--- config.mk ---
export PLATFORM = asap7
export DESIGN_NAME = uart_tx_fifo_flat
export DESIGN_NICKNAME = d
export VERILOG_FILES = /design/src/rtl/uart_tx_fifo_if.sv /design/src/rtl/uart_tx_fifo.sv /design/src/flat_wrapper.sv
export SDC_FILE = /design/constraint.sdc
export NUM_CORES = 1
export LEC_CHECK = 0
export BUFFER_PORTS_ARGS = -buffer_cell BUFx2_ASAP7_75t_R
export CORE_MARGIN = 1
export CORE_UTILIZATION = 35
export CORNER = BC
export CTS_BUF_LIST = BUFx2_ASAP7_75t_R BUFx4_ASAP7_75t_R BUFx8_ASAP7_75t_R
export CTS_CLUSTER_DIAMETER = 30
export DETAILED_ROUTE_END_ITERATION = 8
export PLACE_DENSITY_LB_ADDON = 0.25
export SLEW_MARGIN = 25
export SYNTH_ARGS = -nofsm -noshare
export SYNTH_HDL_FRONTEND = slang
export SYNTH_SLANG_ARGS = --single-unit
--- constraint.sdc ---
# times in ps, capacitances in fF
create_clock -name clk -period 280 [get_ports clk]
set_clock_uncertainty 20 [all_clocks]
set_input_delay 56 -clock clk [delete_from_list [all_inputs] [get_ports clk]]
set_output_delay 56 -clock clk [all_outputs]
set_load 5 [all_outputs]
--- src/rtl/uart_tx_fifo_if.sv ---
// Byte stream handshake (data/valid/ready) between the store path, the TX FIFO and the UART.
// The master drives data and valid. The slave drives ready.
interface uart_tx_fifo_if #(
   parameter int unsigned DATA_WIDTH = 8
);
   logic [DATA_WIDTH-1:0] data;
   logic                  valid;
   logic                  ready;

   modport master (output data, output valid, input ready);
   modport slave  (input data, input valid, output ready);
endinterface

--- src/rtl/uart_tx_fifo.sv ---
// First-word-fall-through byte FIFO feeding the UART transmitter from the store path.
// Optional statistics (drop_count, hiwater) are enabled with UART_TX_FIFO_STATS_EN.
module uart_tx_fifo #(
   parameter int unsigned DATA_WIDTH = 8,
   parameter int unsigned DEPTH_LOG2 = 4
) (
   input  logic                  clk,
   input  logic                  rst_n,
   uart_tx_fifo_if.slave         in_if,
   uart_tx_fifo_if.master        out_if,
   output logic [DEPTH_LOG2:0]   count,
   output logic                  full,
   output logic                  empty,
   output logic                  overflow,
   input  logic                  clr_overflow
`ifdef UART_TX_FIFO_STATS_EN
   ,
   output logic [15:0]           drop_count,
   output logic [DEPTH_LOG2:0]   hiwater
`endif
);

   localparam int unsigned DEPTH = 1 << DEPTH_LOG2;
   localparam int unsigned CW    = DEPTH_LOG2 + 1;
   localparam int unsigned PW    = DEPTH_LOG2;

   logic [DATA_WIDTH-1:0] mem_q [DEPTH];
   logic [PW-1:0]         wr_ptr_q, wr_ptr_d, rd_ptr_q, rd_ptr_d;
   logic [CW-1:0]         count_q, count_d;
   logic                  full_q, full_d, empty_q, empty_d;
   logic                  overflow_q, overflow_d;
   logic [DATA_WIDTH-1:0] out_data_q, out_data_d;
   logic                  push, pop;

   assign push = in_if.valid & ~full_q;
   assign pop  = out_if.ready & ~empty_q;

   // Next-state pointers, occupancy and the registered head byte.
   always_comb begin
      wr_ptr_d   = wr_ptr_q;
      rd_ptr_d   = rd_ptr_q;
      count_d    = count_q;
      overflow_d = overflow_q;
      if (push) wr_ptr_d = wr_ptr_q + PW'(1);
      if (pop)  rd_ptr_d = rd_ptr_q + PW'(1);
      case ({push, pop})
         2'b10:   count_d = count_q + CW'(1);
         2'b01:   count_d = count_q - CW'(1);
         default: count_d = count_q;
      endcase
      full_d  = (count_d == CW'(DEPTH));
      empty_d = (count_d == CW'(0));
      // The slot being written this edge becomes the head when it is the next read slot.
      out_data_d = mem_q[rd_ptr_d];
      if (push && (rd_ptr_d == wr_ptr_q)) out_data_d = in_if.data;
      if (clr_overflow) overflow_d = 1'b0;
      if (in_if.valid && full_q) overflow_d = 1'b1;
   end

   always_ff @(posedge clk or negedge rst_n) begin
      if (!rst_n) begin
         wr_ptr_q   <= '0;
         rd_ptr_q   <= '0;
         count_q    <= '0;
         full_q     <= 1'b0;
         empty_q    <= 1'b1;
         overflow_q <= 1'b0;
         out_data_q <= '0;
      end else begin
         wr_ptr_q   <= wr_ptr_d;
         rd_ptr_q   <= rd_ptr_d;
         count_q    <= count_d;
         full_q     <= full_d;
         empty_q    <= empty_d;
         overflow_q <= overflow_d;
         out_data_q <= out_data_d;
      end
   end

   // Storage is intentionally left uninitialised by reset.
   always_ff @(posedge clk) begin
      if (push) mem_q[wr_ptr_q] <= in_if.data;
   end

   assign in_if.ready  = ~full_q;
   assign out_if.valid = ~empty_q;
   assign out_if.data  = out_data_q;
   assign count        = count_q;
   assign full         = full_q;
   assign empty        = empty_q;
   assign overflow     = overflow_q;

`ifdef UART_TX_FIFO_STATS_EN
   logic [15:0]   drop_count_q, drop_count_d;
   logic [CW-1:0] hiwater_q, hiwater_d;
   logic          drop;

   // A drop in the clearing cycle restarts the count at one.
   always_comb begin
      drop         = in_if.valid & full_q;
      drop_count_d = drop_count_q;
      hiwater_d    = hiwater_q;
      if (drop) begin
         if (clr_overflow)                  drop_count_d = 16'd1;
         else if (drop_count_q != 16'hFFFF) drop_count_d = drop_count_q + 16'd1;
      end else if (clr_overflow) begin
         drop_count_d = '0;
      end
      if (clr_overflow)            hiwater_d = count_d;
      else if (count_d > hiwater_q) hiwater_d = count_d;
   end

   always_ff @(posedge clk or negedge rst_n) begin
      if (!rst_n) begin
         drop_count_q <= '0;
         hiwater_q    <= '0;
      end else begin
         drop_count_q <= drop_count_d;
         hiwater_q    <= hiwater_d;
      end
   end

   assign drop_count = drop_count_q;
   assign hiwater    = hiwater_q;
`endif

endmodule

--- src/flat_wrapper.sv ---
// flat-port wrapper written by rule: the top's interface ports become plain ports
module uart_tx_fifo_flat 
#(
   parameter int unsigned DATA_WIDTH = 8,
   parameter int unsigned DEPTH_LOG2 = 4
)
  (clk, rst_n, count, full, empty, overflow, clr_overflow, in_if_data, in_if_valid, in_if_ready, out_if_data, out_if_valid, out_if_ready);
  uart_tx_fifo_if #(.DATA_WIDTH(DATA_WIDTH)) in_if_i ();
  uart_tx_fifo_if #(.DATA_WIDTH(DATA_WIDTH)) out_if_i ();
  input  logic clk;
  input  logic rst_n;
  output logic [DEPTH_LOG2:0] count;
  output logic full;
  output logic empty;
  output logic overflow;
  input  logic clr_overflow;
  input wire logic [$bits(in_if_i.data)-1:0] in_if_data;
  input wire logic [$bits(in_if_i.valid)-1:0] in_if_valid;
  output wire logic [$bits(in_if_i.ready)-1:0] in_if_ready;
  output wire logic [$bits(out_if_i.data)-1:0] out_if_data;
  output wire logic [$bits(out_if_i.valid)-1:0] out_if_valid;
  input wire logic [$bits(out_if_i.ready)-1:0] out_if_ready;
  assign in_if_i.data = in_if_data;
  assign in_if_i.valid = in_if_valid;
  assign in_if_ready = in_if_i.ready;
  assign out_if_data = out_if_i.data;
  assign out_if_valid = out_if_i.valid;
  assign out_if_i.ready = out_if_ready;
  uart_tx_fifo #(.DATA_WIDTH(DATA_WIDTH), .DEPTH_LOG2(DEPTH_LOG2)) u_core (.clk(clk), .rst_n(rst_n), .in_if(in_if_i), .out_if(out_if_i), .count(count), .full(full), .empty(empty), .overflow(overflow), .clr_overflow(clr_overflow));
endmodule
--- asap7_excerpts/config.mk ---
# Some lines of asap7/config.mk
# The design's config.mk overrides what is set with ?=.
export DONT_USE_CELLS          = *x1p*_ASAP7* *xp*_ASAP7*
export DONT_USE_CELLS          += SDF* ICG*
export PLACE_DENSITY ?= 0.60
export MIN_ROUTING_LAYER       ?= M2
export MIN_CLK_ROUTING_LAYER   ?= M4
export MAX_ROUTING_LAYER       ?= M7
--- asap7_excerpts/tech.lef ---
# Some lines of asap7/lef/asap7_tech_1x_201209.lef
LAYER M2
  TYPE ROUTING ;
  DIRECTION HORIZONTAL ;
  WIDTH 0.018 ;
  PITCH 0.045 0.036 ;
END M2
LAYER M3
  TYPE ROUTING ;
  DIRECTION VERTICAL ;
  PITCH 0.036 ;
  WIDTH 0.018 ;
END M3
LAYER M4
  TYPE ROUTING ;
  DIRECTION HORIZONTAL ;
  PITCH 0.048 ;
  WIDTH 0.024 ;
END M4
LAYER M5
  TYPE ROUTING ;
  DIRECTION VERTICAL ;
  PITCH 0.048 ;
  WIDTH 0.024 ;
END M5
LAYER M6
  TYPE ROUTING ;
  DIRECTION HORIZONTAL ;
  PITCH 0.064 ;
  WIDTH 0.032 ;
END M6
LAYER M7
  TYPE ROUTING ;
  DIRECTION VERTICAL ;
  PITCH 0.064 ;
  WIDTH 0.032 ;
  TYPE ROUTING ;
  DIRECTION VERTICAL ;
END M7
# Some lines of asap7/lef/asap7sc7p5t_28_R_1x_220121a.lef
SITE asap7sc7p5t
  CLASS CORE ;
  SIZE 0.054 BY 0.270 ;
END asap7sc7p5t
--- asap7_excerpts/setRC.tcl ---
# Some lines of asap7/setRC.tcl
# kohm/um and fF/um, for estimates until the routed wires are extracted.
set_layer_rc -layer M2 -resistance 4.62311E-02 -capacitance 1.84542E-01
set_layer_rc -layer M3 -resistance 3.63251E-02 -capacitance 1.53955E-01
set_layer_rc -layer M4 -resistance 2.03083E-02 -capacitance 1.89434E-01
set_layer_rc -layer M5 -resistance 1.93005E-02 -capacitance 1.71593E-01
set_layer_rc -layer M6 -resistance 1.18619E-02 -capacitance 1.76146E-01
set_layer_rc -layer M7 -resistance 1.25311E-02 -capacitance 1.47030E-01
set_wire_rc -signal -resistance 3.23151E-02 -capacitance 1.73323E-01
set_wire_rc -clock -resistance 5.13971E-02 -capacitance 1.44549E-01
--- asap7_excerpts/cells.lib ---
/* Excerpt of the cell library that the flow read, with its values unchanged. It holds, for a
   selection of cell families, the type with the most instances after synthesis of run 1. It also
   covers part of the worst setup path after layout of run 1. Some of that path's arcs have their
   delay table, with only the index points near the path's slews and loads. The other tables are
   samples, cut to their first index points. All files have the units and conditions of the first.
   Other cells, attributes and tables are omitted. */
/* asap7/lib/NLDM/asap7sc7p5t_AO_RVT_FF_nldm_211120.lib.gz */
library (asap7sc7p5t_AO_RVT_FF_nldm_211120) {
  delay_model : table_lookup;
  capacitive_load_unit (1,ff);
  leakage_power_unit : "1pW";
  time_unit : "1ps";
  voltage_unit : "1V";
  input_threshold_pct_fall : 50;
  input_threshold_pct_rise : 50;
  nom_temperature : 0;
  nom_voltage : 0.77;
  output_threshold_pct_fall : 50;
  output_threshold_pct_rise : 50;
  slew_lower_threshold_pct_fall : 10;
  slew_lower_threshold_pct_rise : 10;
  slew_upper_threshold_pct_fall : 90;
  slew_upper_threshold_pct_rise : 90;
  operating_conditions (PVT_0P77V_0C) {
    process : 1;
    temperature : 0;
    voltage : 0.77;
  }
  cell (AO21x1_ASAP7_75t_R) {
    area : 0.08748;
    leakage_power () {
      value : 82.0151;
    }
    pin (Y) {
      direction : output;
      function : "(A1 * A2) + (B)";
    }
    pin (A1) {
      direction : input;
      capacitance : 0.620008;
    }
    pin (A2) {
      direction : input;
      capacitance : 0.634173;
    }
    pin (B) {
      direction : input;
      capacitance : 0.634463;
    }
  }
}
/* asap7/lib/NLDM/asap7sc7p5t_INVBUF_RVT_FF_nldm_220122.lib.gz */
library (asap7sc7p5t_INVBUF_RVT_FF_nldm_211120) {
  lu_table_template (delay_template_7x7_x1) {
    variable_1 : input_net_transition;
    variable_2 : total_output_net_capacitance;
  }
  cell (BUFx2_ASAP7_75t_R) {
    area : 0.0729;
    pin (Y) {
      direction : output;
      function : "A";
      timing () {
        related_pin : "A";
        timing_sense : positive_unate;
        timing_type : combinational;
        cell_rise (delay_template_7x7_x1) {
          index_1 ("10, 20");
          index_2 ("2.88, 5.76");
          values ( \
            "16.6819, 20.7855", \
            "19.4002, 23.4934" \
          );
        }
      }
    }
    pin (A) {
      direction : input;
      capacitance : 0.577042;
    }
  }
  cell (BUFx3_ASAP7_75t_R) {
    area : 0.08748;
    pin (Y) {
      direction : output;
      function : "A";
      timing () {
        related_pin : "A";
        timing_sense : positive_unate;
        timing_type : combinational;
        cell_fall (delay_template_7x7_x1) {
          index_1 ("40, 80");
          index_2 ("11.52, 23.04, 46.08");
          values ( \
            "30.9357, 40.0614, 57.9568", \
            "37.8172, 47.0131, 64.9496" \
          );
        }
      }
    }
    pin (A) {
      direction : input;
      capacitance : 0.693513;
    }
  }
  cell (INVx1_ASAP7_75t_R) {
    area : 0.04374;
    pin (Y) {
      direction : output;
      function : "!A";
      timing () {
        related_pin : "A";
        timing_sense : negative_unate;
        timing_type : combinational;
        cell_rise (delay_template_7x7_x1) {
          index_1 ("40, 80");
          index_2 ("0.72, 1.44");
          values ( \
            "11.5826, 15.3862", \
            "15.5679, 20.7902" \
          );
        }
      }
    }
    pin (A) {
      direction : input;
      capacitance : 0.683716;
    }
  }
}
/* asap7/lib/NLDM/asap7sc7p5t_OA_RVT_FF_nldm_211120.lib.gz */
library (asap7sc7p5t_OA_RVT_FF_nldm_211120) {
  cell (OA21x2_ASAP7_75t_R) {
    area : 0.10206;
    leakage_power () {
      value : 118.393;
    }
    pin (Y) {
      direction : output;
      function : "(A1 * B) + (A2 * B)";
    }
    pin (A1) {
      direction : input;
      capacitance : 0.618357;
    }
    pin (A2) {
      direction : input;
      capacitance : 0.64849;
    }
    pin (B) {
      direction : input;
      capacitance : 0.636321;
    }
  }
}
/* asap7/lib/NLDM/asap7sc7p5t_SIMPLE_RVT_FF_nldm_211120.lib.gz */
library (asap7sc7p5t_SIMPLE_RVT_FF_nldm_250407) {
  cell (NOR2x1_ASAP7_75t_R) {
    area : 0.08748;
    cell_leakage_power : 45.8729;
    leakage_power () {
      value : 45.8729;
    }
    pin (Y) {
      direction : output;
      function : "(!A * !B)";
    }
    pin (A) {
      direction : input;
      capacitance : 1.08944;
    }
    pin (B) {
      direction : input;
      capacitance : 1.10419;
    }
  }
}
/* asap7/lib/NLDM/asap7sc7p5t_SEQ_RVT_FF_nldm_220123.lib */
library (asap7sc7p5t_SEQ_RVT_FF_nldm_220123) {
  lu_table_template (delay_template_7x7) {
    variable_1 : input_net_transition;
    variable_2 : total_output_net_capacitance;
  }
  power_lut_template (passive_power_template_7x1) {
    variable_1 : input_transition_time;
  }
  cell (DFFASRHQNx1_ASAP7_75t_R) {
    area : 0.37908;
    pin (QN) {
      direction : output;
      function : "IQN";
      timing () {
        related_pin : "CLK";
        timing_sense : non_unate;
        timing_type : rising_edge;
        cell_fall (delay_template_7x7) {
          index_1 ("5, 10, 20");
          index_2 ("1.44, 2.88, 5.76, 11.52");
          values ( \
            "40.4407, 46.7566, 56.3899, 71.9257", \
            "41.9779, 48.2945, 57.9249, 73.4601", \
            "44.7739, 51.0991, 60.73, 76.2625" \
          );
        }
      }
    }
    pin (CLK) {
      direction : input;
      capacitance : 0.503152;
    }
    pin (D) {
      direction : input;
      capacitance : 0.623429;
    }
    pin (RESETN) {
      direction : input;
      capacitance : 0.802909;
    }
    pin (SETN) {
      direction : input;
      capacitance : 1.16446;
    }
    ff (IQN,IQNN) {
      clear : "!SETN";
      clocked_on : "CLK";
      next_state : "!D";
      preset : "!RESETN";
    }
  }
  cell (DFFHQNx1_ASAP7_75t_R) {
    area : 0.2916;
    leakage_power () {
      value : 150.698;
    }
    pin (QN) {
      direction : output;
      function : "IQN";
    }
    pin (CLK) {
      direction : input;
      capacitance : 0.52201;
      internal_power () {
        when : "(!D * !QN)";
        fall_power (passive_power_template_7x1) {
          index_1 ("5, 10, 20");
          values ( \
            "0.729938, 0.724046, 0.718802" \
          );
        }
      }
    }
    pin (D) {
      direction : input;
      capacitance : 0.62135;
    }
    ff (IQN,IQNN) {
      clocked_on : "CLK";
      next_state : "!D";
    }
  }
}
Word-level counts from Yosys, hierarchy flattened
Memory sizes are Yosys's and may differ from the RTL's. A register that Yosys moved wholly into a read port is not among the register bits.
Cells that the tools add are included.
{ "classes": {"addsub": 4, "eq_ne": 3, "muxes": 6, "bitwise_logic": 4, "reduce_logical": 4} }
{ "op_table": {"columns": ["cell", "count"], "rows": [
  ["one-hot mux 5 bit (2 select lines)", 1],
  ["adder 4 x 1 -> 4 bit (second input constant)", 2],
  ["adder 5 x 1 -> 5 bit (second input constant)", 1],
  ["== test 5 bit (second input constant)", 1],
  ["logical NOT 5 bit", 1],
  ["subtractor 5 x 1 -> 5 bit (second input constant)", 1],
  ["2-to-1 mux 1 bit", 4],
  ["2-to-1 mux 4 bit", 1],
  ["bitwise AND 1 bit", 2],
  ["== test 2 x 1 -> 1 bit (second input constant)", 1],
  ["== test 2 bit (second input constant)", 1],
  ["inverter 1 bit", 2],
  ["nonzero test 2 bit", 1],
  ["logical AND 1 bit", 1],
  ["logical NOT 1 bit", 1]
]} }
{ "word_totals": {"ff_bits": 16, "ramBits": 128, "input_bits": 13, "out_inout_bits": 18, "elab_cells": 28, "mem_count": 1} }
{ "mem_list": {"columns": ["memory", "depth", "width", "read_ports", "rd_ports_with_merged_regs", "wr", "line_no", "text"], "rows": [
  ["u_core.mem_q", 16, 8, 1, 1, 1, "uart_tx_fifo.sv:27", "logic [DATA_WIDTH-1:0] mem_q [DEPTH];"]
]} }

Logic depth before layout (Yosys ltp)
Gate-level depths: netlist of run 1.
{ "depth": {"depth_word": 5, "depth_mapped": 10, "mapped_depth_nobuf": 9} }

Worst setup path before layout of run 1
OpenSTA, ideal clock, no wires.
{ "synth_path": {"kind": "register -> register", "start": "register u_core.empty_q (netlist: u_core.empty)", "end": "register u_core.empty_q (netlist: u_core.empty)", "setup_time_ps": 15.0, "arrival_ps": 237.3, "required_time_ps": 245.0, "slack_ps": 7.7, "stages_incl_launch_ff": 11, "path_buffers": 1, "period_less_slack_ps": 272.3, "cell_sequence": "DFFASRHQNx1 -> BUFx6f -> AND2x4 -> AND2x2 -> FAx1 -> INVx1 -> AND3x1 -> AO21x1 -> XNOR2x2 -> OR3x1 -> NOR2x1"} }
{ "synth_via": {"elab_chain_cells": 5, "elab_cells_between_ends": 6, "cone_classes": "eq/ne (2); mux (1); bitwise (2); reduce/logical (1)"} }
{ "synth_rtl": {"columns": ["item", "line_no", "text"], "rows": [
  ["start, declared", "uart_tx_fifo.sv:30", "logic full_q, full_d, empty_q, empty_d;"],
  ["start signal, assigned", "uart_tx_fifo.sv:74", "empty_q <= empty_d;"],
  ["inverter 1 bit *", "uart_tx_fifo.sv:36", "assign pop = out_if.ready & ~empty_q;"],
  ["bitwise AND 1 bit *", "uart_tx_fifo.sv:36", null],
  ["== test 2 x 1 -> 1 bit or == test 2 bit (tied branches)", "uart_tx_fifo.sv:46", "case ({push, pop})"],
  ["one-hot mux 5 bit (2 select lines) *", "uart_tx_fifo.sv:46", null],
  ["named net u_core.count_d[2]", "uart_tx_fifo.sv:29", "logic [CW-1:0] count_q, count_d;"],
  ["logical NOT 5 bit *", "uart_tx_fifo.sv:52", "empty_d = (count_d == CW'(0));"],
  ["named net u_core.empty_d", "uart_tx_fifo.sv:30", null]
]} }
Mark *: on every way through the listed nets, which the timed path passes. The rest lies on a longest branch.
A chain may end at the register's enable or synchronous reset.

Worst setup path after layout of run 1
{ "layout_path": {"start": "register u_core.empty_q (netlist: u_core.empty)", "end": "output empty"} }
{ "layout_rtl": {"columns": ["item", "line_no", "text"], "rows": [
  ["end, declared", "flat_wrapper.sv:14", "output logic empty;"]
]} }
No word-level cell between the ends.

Use of the excerpt's cells after synthesis of run 1
{ "synth_cell_usage": {"columns": ["cell", "count", "area_um2"], "rows": [
  ["DFFHQNx1", 128, 37.325],
  ["AO21x1", 110, 9.623],
  ["OA21x2", 90, 9.185],
  ["NOR2x1", 70, 6.124],
  ["BUFx2", 61, 4.447],
  ["INVx1", 48, 2.100],
  ["DFFASRHQNx1", 24, 9.098],
  ["BUFx3", 6, 0.525],
  ["other types (39)", 326, 38.127],
  ["total", 863, 116.553]
]} }

Slew, load and delay along the final worst setup path of run 1
Extracted parasitics: loads include the wires, and delays are computed at the effective capacitance, not at the whole load.
{ "layout_launch": {"kind": "register -> output", "launch_clock_arrival_ps": 59.4} }
{ "layout_arcs": {"columns": ["cell", "arc", "edge_in_out", "input_wire_delay_ps", "in_slew_ps", "load_fF", "arc_delay_ps", "out_arrival_ps"], "rows": [
  ["DFFASRHQNx1", "CLK to QN", "rise to fall", 0.0, 14.2, 5.26, 56.9, 116.3],
  ["BUFx3", "A to Y", "fall to fall", 0.9, 40.5, 22.05, 33.2, 150.4],
  ["INVx1", "A to Y", "fall to rise", 11.6, 57.0, 0.59, 12.5, 174.4],
  ["BUFx2", "A to Y", "rise to rise", 0.0, 14.8, 5.19, 21.0, 195.4]
]} }
{ "layout_capture": {"arrival_ps": 196.0, "required_time_ps": 204.0, "slack_ps": 8.0} }

==> results.md, run 1 <==
- Status: completed
- Critical path peak fanout: 24
- Post-CTS setup buffers: 0
- Final ANT Viol Nets: 0
- Crit path time final: 272 ps
- Total grt overflow: 0
- Leak: 0.0719 uW
- CTS tree: done
- Num Clock Sinks: 152
- P&R area growth vs syn: 8.82%
- Post-synthesis async set-or-reset flop share: 15.8%
- M4 usage: 1.91%
- Worst Path Required: 204 ps
- DIE AREA: 410 um^2
- Drt total wl: 2690 um
- Critical path startpoint category: register
- Die height: 20.2 um
- Net Switching: 2000 uW
- Initial DRT Pass Iterations: 4
- Largest cells by area after synthesis: DFFHQNx1 (32%), AO21x1 (8.3%), OA21x2 (7.9%)
- Row Count: 67
- Fillers: 1,587
- TritonCTS Buffers: 17
- Share of power burned in the clock network: 12.0%
- Port bufs: 30
- Antenna diode count: 0
- Crit path cell chain: BUFx3 > INVx1 > BUFx2
- Clock tree root driver cell: BUFx4
- Syn Area/Cell: 0.135 um^2
- Hold Vio Cnt, Final: 0
- Final setup viols: 0
- Cells after Synth: 863
- Post-synth top area share: 32.0%
- Most instantiated cells after synthesis: DFFHQNx1 (128), AO21x1 (110), OA21x2 (90)
- Worst path max stage delay: 57 ps
- Netlist Area Pre-Place: 117 um^2
- Post-layout nets: 926
- Worst Hold Class: input port to register
- Worst-margin pin slew: 67.2 ps
- Global placement routability congestion: 0.568
- CP max stage cell: DFFASRHQNx1
- Number of I/O pins: 31
- Clk slew on worst S/H paths: 14 ps
- RSZ-0062 raised after global routing: false
- Main synth FF type: DFFHQNx1
- Synth Register Bits: 152
- Cell Int Power: 3340 uW
- FMAX: 3.68 GHz
- M2 Use GR: 20.2%
- Total power: 5340 uW
- Pin count of the biggest net entering global routing: 27
- Max-Cap Viols: 0
- HPWL after detailed placement: 1780 um
- Gr usage total: 8.01%
- Relative slew slack: 79.0%
- DR vias/cell: 7.60
- Switching Share: 37.4%
- Kind of critical path: register to primary output
- Pwr dens: 42,100 nW/um^2
- Register area: 46.4 um^2
- Wirelength per Cell: 2.54 um
- Max Transition Viols Final: 0
- Worst ir drop on vdd: 8.23 mV
- Setup TNS Final: 0 ps
- Starting density of the core: 35.4%
- Bufs on Longest Clock Path: 2
- Global-route wire length before repair: 4060 um
- Die width: 20.2 um
- GR Layer Usage M3: 15.2%
- Initial drt markers: 189
- Sequential share of the synthesized area: 39.8%
- Clk Latency, worst-skew pair: 61 ps
- CORE AREA: 329 um^2
- Final worst path period share: 97.1%
- Number of global-route vias before repair: 7,027
- CTS H-tree lvls: 4
- Count leader, synth: DFFHQNx1
- Gate power share: 51.8%
- Critical Path End Type: primary output
- Share of cells above drive strength 1: 34.5%
- Seq pwr share: 36.2%
- Library cells used by synthesis: 47
- Syn. warnings: 1
- Via count: 8,039
- Area of the multi-input gates: 61.7 um^2
- CP Data Arrival Time: 196 ps
- Area leader, netlist: DFFHQNx1
- DRC viols: 0
- GR peak layer: M2
[cell type report]
cell class                 count  area share, %
multi-input combinational    583           48.7
inverter                      52           1.85
tap                          134           3.08
timing repair buffer          82           5.70
clock buffer                  19           2.48
clock inverter                12          0.770
tie                           24          0.828
sequential                   152           36.6
[layer usage]
| layer | part of all wire (%) | wire (um) | vias to the layer above |
|---|---|---|---|
| M2 | 44 | 1200 | 4554 |
| M5 | 1.6 | 43 | 0 |
| M4 | 7.0 | 188 | 42 |
| M7 | 0 | 0 | - |
| M3 | 47 | 1260 | 358 |
| M6 | 0 | 0 | 0 |
| M1 | - | - | 3085 |
[power by group through the flow]
stage	logic (uW)	clock network (uW)	registers, uW
2_1_floorplan	2450	0	1900
3_3_place_gp	2740	0	1960
3_5_place_dp	2760	0	1960
4_1_cts	2770	650	1930
5_1_grt	2880	675	1960
6_report	2770	642	1930
[placed cells by master, fill, tap and decap left out, drive strengths merged]
cell type,count
AND2,19
AND3,37
AND4,3
AND5,1
AO21,110
AO211,1
AO22,9
AO221,1
AO222,6
AO32,3
AOI21,7
AOI211,11
AOI221,7
BUF,101
DFFASRHQN,24
DFFHQN,128
FA,1
INV,64
NAND2,66
NAND3,1
NOR2,71
NOR3,2
OA21,90
OA211,24
OA22,18
OA221,2
OA222,1
OA31,8
OAI21,9
OAI22,17
OR2,16
OR3,22
OR4,8
TIEHI,24
XNOR2,10
XOR2,2
[path summary, 6_finish.rpt]
| kind | startpoint | end | slack [ps] | cells after the start |
|---|---|---|---|---|
| max | u_core.empty$_DFF_PN1_ | empty | 8 | 3 |
| min | clr_overflow | u_core.overflow$_DFFE_PN0P_ | 5 | 4 |
| max reg2reg | u_core.rd_ptr_q[0]$_DFF_PN0_ | u_core.out_if.data[4]$_DFF_PN0_ | 10 | 8 |
| min reg2reg | u_core.mem_q[9][7]$_DFFE_PP_ | u_core.mem_q[9][7]$_DFFE_PP_ | 25 | 2 |
| max in group asynchronous | rst_n | u_core.out_if.data[5]$_DFF_PN0_ | 178 | 5 |
| min in group asynchronous | rst_n | u_core.wr_ptr_q[3]$_DFFE_PN0P_ | 7 | 4 |
[what timing repair did]
item,4_1_cts,5_1_grt
setup endpoints to repair,0,8
resized for setup,0,1
endpoints found under the hold margin,25,0
hold buffers,6,0
[sequential cells by signal, summed over array words and instances, names as in the netlist]
register and flops:
u_core.rd_ptr_q 4, u_core.full 1, u_core.overflow 1, u_core.out_if.data 8, u_core.empty 1, u_core.mem_q 128
u_core.wr_ptr_q 4, u_core.count 5
[through the flow]
stage               util, %  instances  cell area [um^2]  hold WS, ps  setup slack (ps)
floorplan                 -        886               118         10.2              7.71
global placement       37.1       1021               122         24.7              8.08
detailed placement     37.1       1021               122         24.7              5.02
CTS                    38.5       1058               127         1.33              6.60
global route           38.5       1058               127        0.644             0.876
finish                 38.5       1058               127         4.76              7.99
[worst max-delay path, delay by kind of cell (launching register included)]
kind,cells,cell delay (ps)
buffers and inverters,3,67
DFF,1,57
[kinds of logic after synthesis]
family	synth area share [%]
flops	39.8
compound gates	32.0
xor+xnor	1.68
fa+ha+maj	0.175
simple gates	19.1
other cells	0.0375
buf+inv	7.21
Note: power is estimated with default switching activity, not from simulation.
==> run 2, diff against run 1 <==
--- a/config.mk
+++ b/config.mk
@@ -7,7 +7,7 @@
 export LEC_CHECK = 0
 export BUFFER_PORTS_ARGS = -buffer_cell BUFx2_ASAP7_75t_R
 export CORE_MARGIN = 1
-export CORE_UTILIZATION = 35
+export CORE_UTILIZATION = 45
 export CORNER = BC
 export CTS_BUF_LIST = BUFx2_ASAP7_75t_R BUFx4_ASAP7_75t_R BUFx8_ASAP7_75t_R
 export CTS_CLUSTER_DIAMETER = 30
==> run 2 against run 1 <==
Effect of this change:
- maximum frequency down 1.9%
- sequential power barely moved
- worst hold slack worse by 0.24 ps
- clock power grew 7.8%
- final area increased by 0.45%
- count of clock-buffer cells in the layout rose by 1
- die area decreased by 20%
- final cell count decreased by 1.1%
- utilization is 11 points higher
- setup slack worse by 5.1 ps
- non-clock buffer count rose by 3
- critical path type is now register to register
- highest routed layer unchanged
==> results.md, run 2 (synthesis gave the netlist of run 1 again) <==
- Status: completed
- M2 Use GR: 25.4% (+5.3 points)
- R2r endpoint: u_core.out_if.data[1]$_DFF_PN0_
- Pin count of the biggest net entering global routing: 30 (+11%)
- Most frequent CP cell: OA211x2
- Post-layout util: 49.9% (+11 points)
- TritonCTS Buffers: 17 (unchanged)
- Antenna diode count: 0 (unchanged)
- GR peak layer: M2
- Worst-margin pin slew: 67.2 ps (+0.000641 ps)
- RSZ-0062 raised after global routing: false
- Gr usage total: 9.94% (+1.9 points)
- Worst Path Required: 303 ps (+99 ps)
- CORE AREA: 255 um^2 (-22%)
- Leading cell type in the layout, fill and taps excluded: DFFHQNx1
- DRC viols: 0 (unchanged)
- Initial DRT Pass Iterations: 4 (unchanged)
- Placed inst area: 122 um^2 (about the same)
- R2R Setup Slk: 3 ps (-7 ps)
- CP Data Arrival Time: 300 ps (+104 ps)
- CP max stage cell: DFFASRHQNx1
- DR vias/cell: 7.79 (+2.5%)
- RR Startpoint: u_core.empty$_DFF_PN1_
- Fillers: 1,293 (-19%)
- Largest register FFs: 128 (unchanged)
- Pwr dens: 42,600 nW/um^2 (+1.1%)
- GR Layer Usage M3: 19.2% (+4.0 points)
- Bufs on Longest Clock Path: 2 (unchanged)
- FMAX: 3.61 GHz (-1.9%)
- M4 usage: 2.31% (+0.41 points)
- P&R area growth vs syn: 9.31%
- Kind of critical path: register to register
- Worst Hold Class: input port to async pin
- Final ANT Viol Nets: 0 (unchanged)
- Crit path cell chain: AND2x4 > XNOR2x1 > BUFx6f > OA211x2 > OA211x2 > AOI211x1 > OA31x2
- Most flops, register: u_core.mem_q
- Starting density of the core: 45.6% (+10 points)
- Port bufs: 30 (unchanged)
- Wirelength per Cell: 2.56 um (+0.58%)
- Post-route cell area: 127 um^2 (+0.45%)
- Crit path time final: 277 ps (+5.13 ps)
- Global placement routability congestion: 0.588 (+3.6%)
- Worst ir drop on vdd: 14.8 mV (+80%)
- Leak: 0.0728 uW (+1.4%)
- Number of global-route vias before repair: 6,997 (-0.43%)
- Critical Path End Type: register
- Number of I/O pins: 31 (unchanged)
- HPWL after detailed placement: 1790 um (+0.58%)
- Row Count: 59 (-12%)
- Num Clock Sinks: 152 (unchanged)
- CTS H-tree lvls: 4 (unchanged)
- Critical path startpoint category: register
- Clk Latency, worst-skew pair: 60 ps (-2 ps)
- Final worst path period share: 99.0% (+1.8 points)
- Share of cells above drive strength 1: 34.7% (+0.17 points)
- Post-layout nets: 929 (+0.32%)
- Die width: 18.1 um (-11%)
- Via count: 8,148 (+1.4%)
- Hold Vio Cnt, Final: 0 (unchanged)
- Relative slew slack: 79.0% (about the same)
- Critical path peak fanout: 28 (+17%)
- Max Transition Viols Final: 0 (unchanged)
- Max-Cap Viols: 0 (unchanged)
- Clock tree root driver cell: BUFx4
- Global-route wire length before repair: 4030 um (-0.67%)
- Critical path origin: u_core.empty$_DFF_PN1_
- Drt total wl: 2670 um (-0.56%)
- Reg2reg path depth: 7 (-1)
- Final setup viols: 0 (unchanged)
- DIE AREA: 327 um^2 (-20%)
- Initial drt markers: 235 (+24%)
- Clk slew on worst S/H paths: 15 ps (about the same)
- CTS tree: done
- Die height: 18.1 um (-11%)
- Setup TNS Final: 0 ps (unchanged)
- Total grt overflow: 0 (unchanged)
- Most frequent cells in the layout: DFFHQNx1 (128), AO21x1 (110), OA21x2 (90), NOR2x1 (70), NAND2x1 (63)
- Worst path max stage delay: 58 ps (+2 ps)
- Post-CTS setup buffers: 0 (unchanged)
==> run 2: routing by layer <==
layer  routed length, um  up-vias
M3                  1260      435
M5                    34        0
M2                  1130     4587
M4                   251       32
M1                     -     3094
M7                     0        -
M6                     0        0
==> run 2: worst max path at each step <==
stage	cells after the start	slack, ps	end
after global placement	8	7	u_core.out_if.data[3]$_DFF_PN0_
final	7	3	u_core.out_if.data[1]$_DFF_PN0_
after floorplan	10	8	u_core.empty$_DFF_PN1_
after global routing	7	2	u_core.out_if.data[1]$_DFF_PN0_
after CTS	7	12	u_core.out_if.data[0]$_DFF_PN0_
after detailed placement	8	7	u_core.out_if.data[3]$_DFF_PN0_
==> run 2: power breakdown <==
| group | total, uW | switching, uW | leakage, uW | internal (uW) |
|---|---|---|---|---|
| clock | 692 | 348 | 0.00384 | 345 |
| combinational | 2770 | 1290 | 0.0474 | 1490 |
| sequential | 1960 | 388 | 0.0216 | 1570 |
| total | 5420 | 2020 | 0.0728 | 3400 |
==> run 2: timing repair <==
action,in CTS,in global routing
endpoints found under the hold margin,24,0
gates resized for setup,0,0
hold buffers,5,0
endpoints found under the setup margin,0,0
==> run 2: through the flow <==
stage,std cells,power [uW],setup WS [ps],hold WS (ps)
after global routing,1046,5580,1.71,3.61
final,1046,5420,2.86,4.51
after detailed placement,1009,4730,7.21,24.4
after floorplan,886,4340,7.71,10.2
after global placement,1009,4720,6.97,24.8
after CTS,1046,5410,11.6,3.80
==> run 2: layout make-up <==
class | instances | area [um^2] | share of cell area, %
tie cells | 24 | 1.05 | 0.824
well taps | 118 | 3.44 | 2.70
flip-flops and latches | 152 | 46.4 | 36.4
clock inverters | 12 | 1.34 | 1.05
repair buffers | 85 | 7.68 | 6.03
inverters | 52 | 2.35 | 1.84
clock buffers | 20 | 3.43 | 2.69
multi-input cells | 583 | 61.7 | 48.4
==> run 2: critical path, delay by kind of cell, from the launching register on <==
family	cells	cell delay, ps
DFF	1	58
and+or+nand+nor	1	26
buffers and inverters	1	21
xor gates and xnor gates	1	23
AOI/OAI and AO/OA	4	96
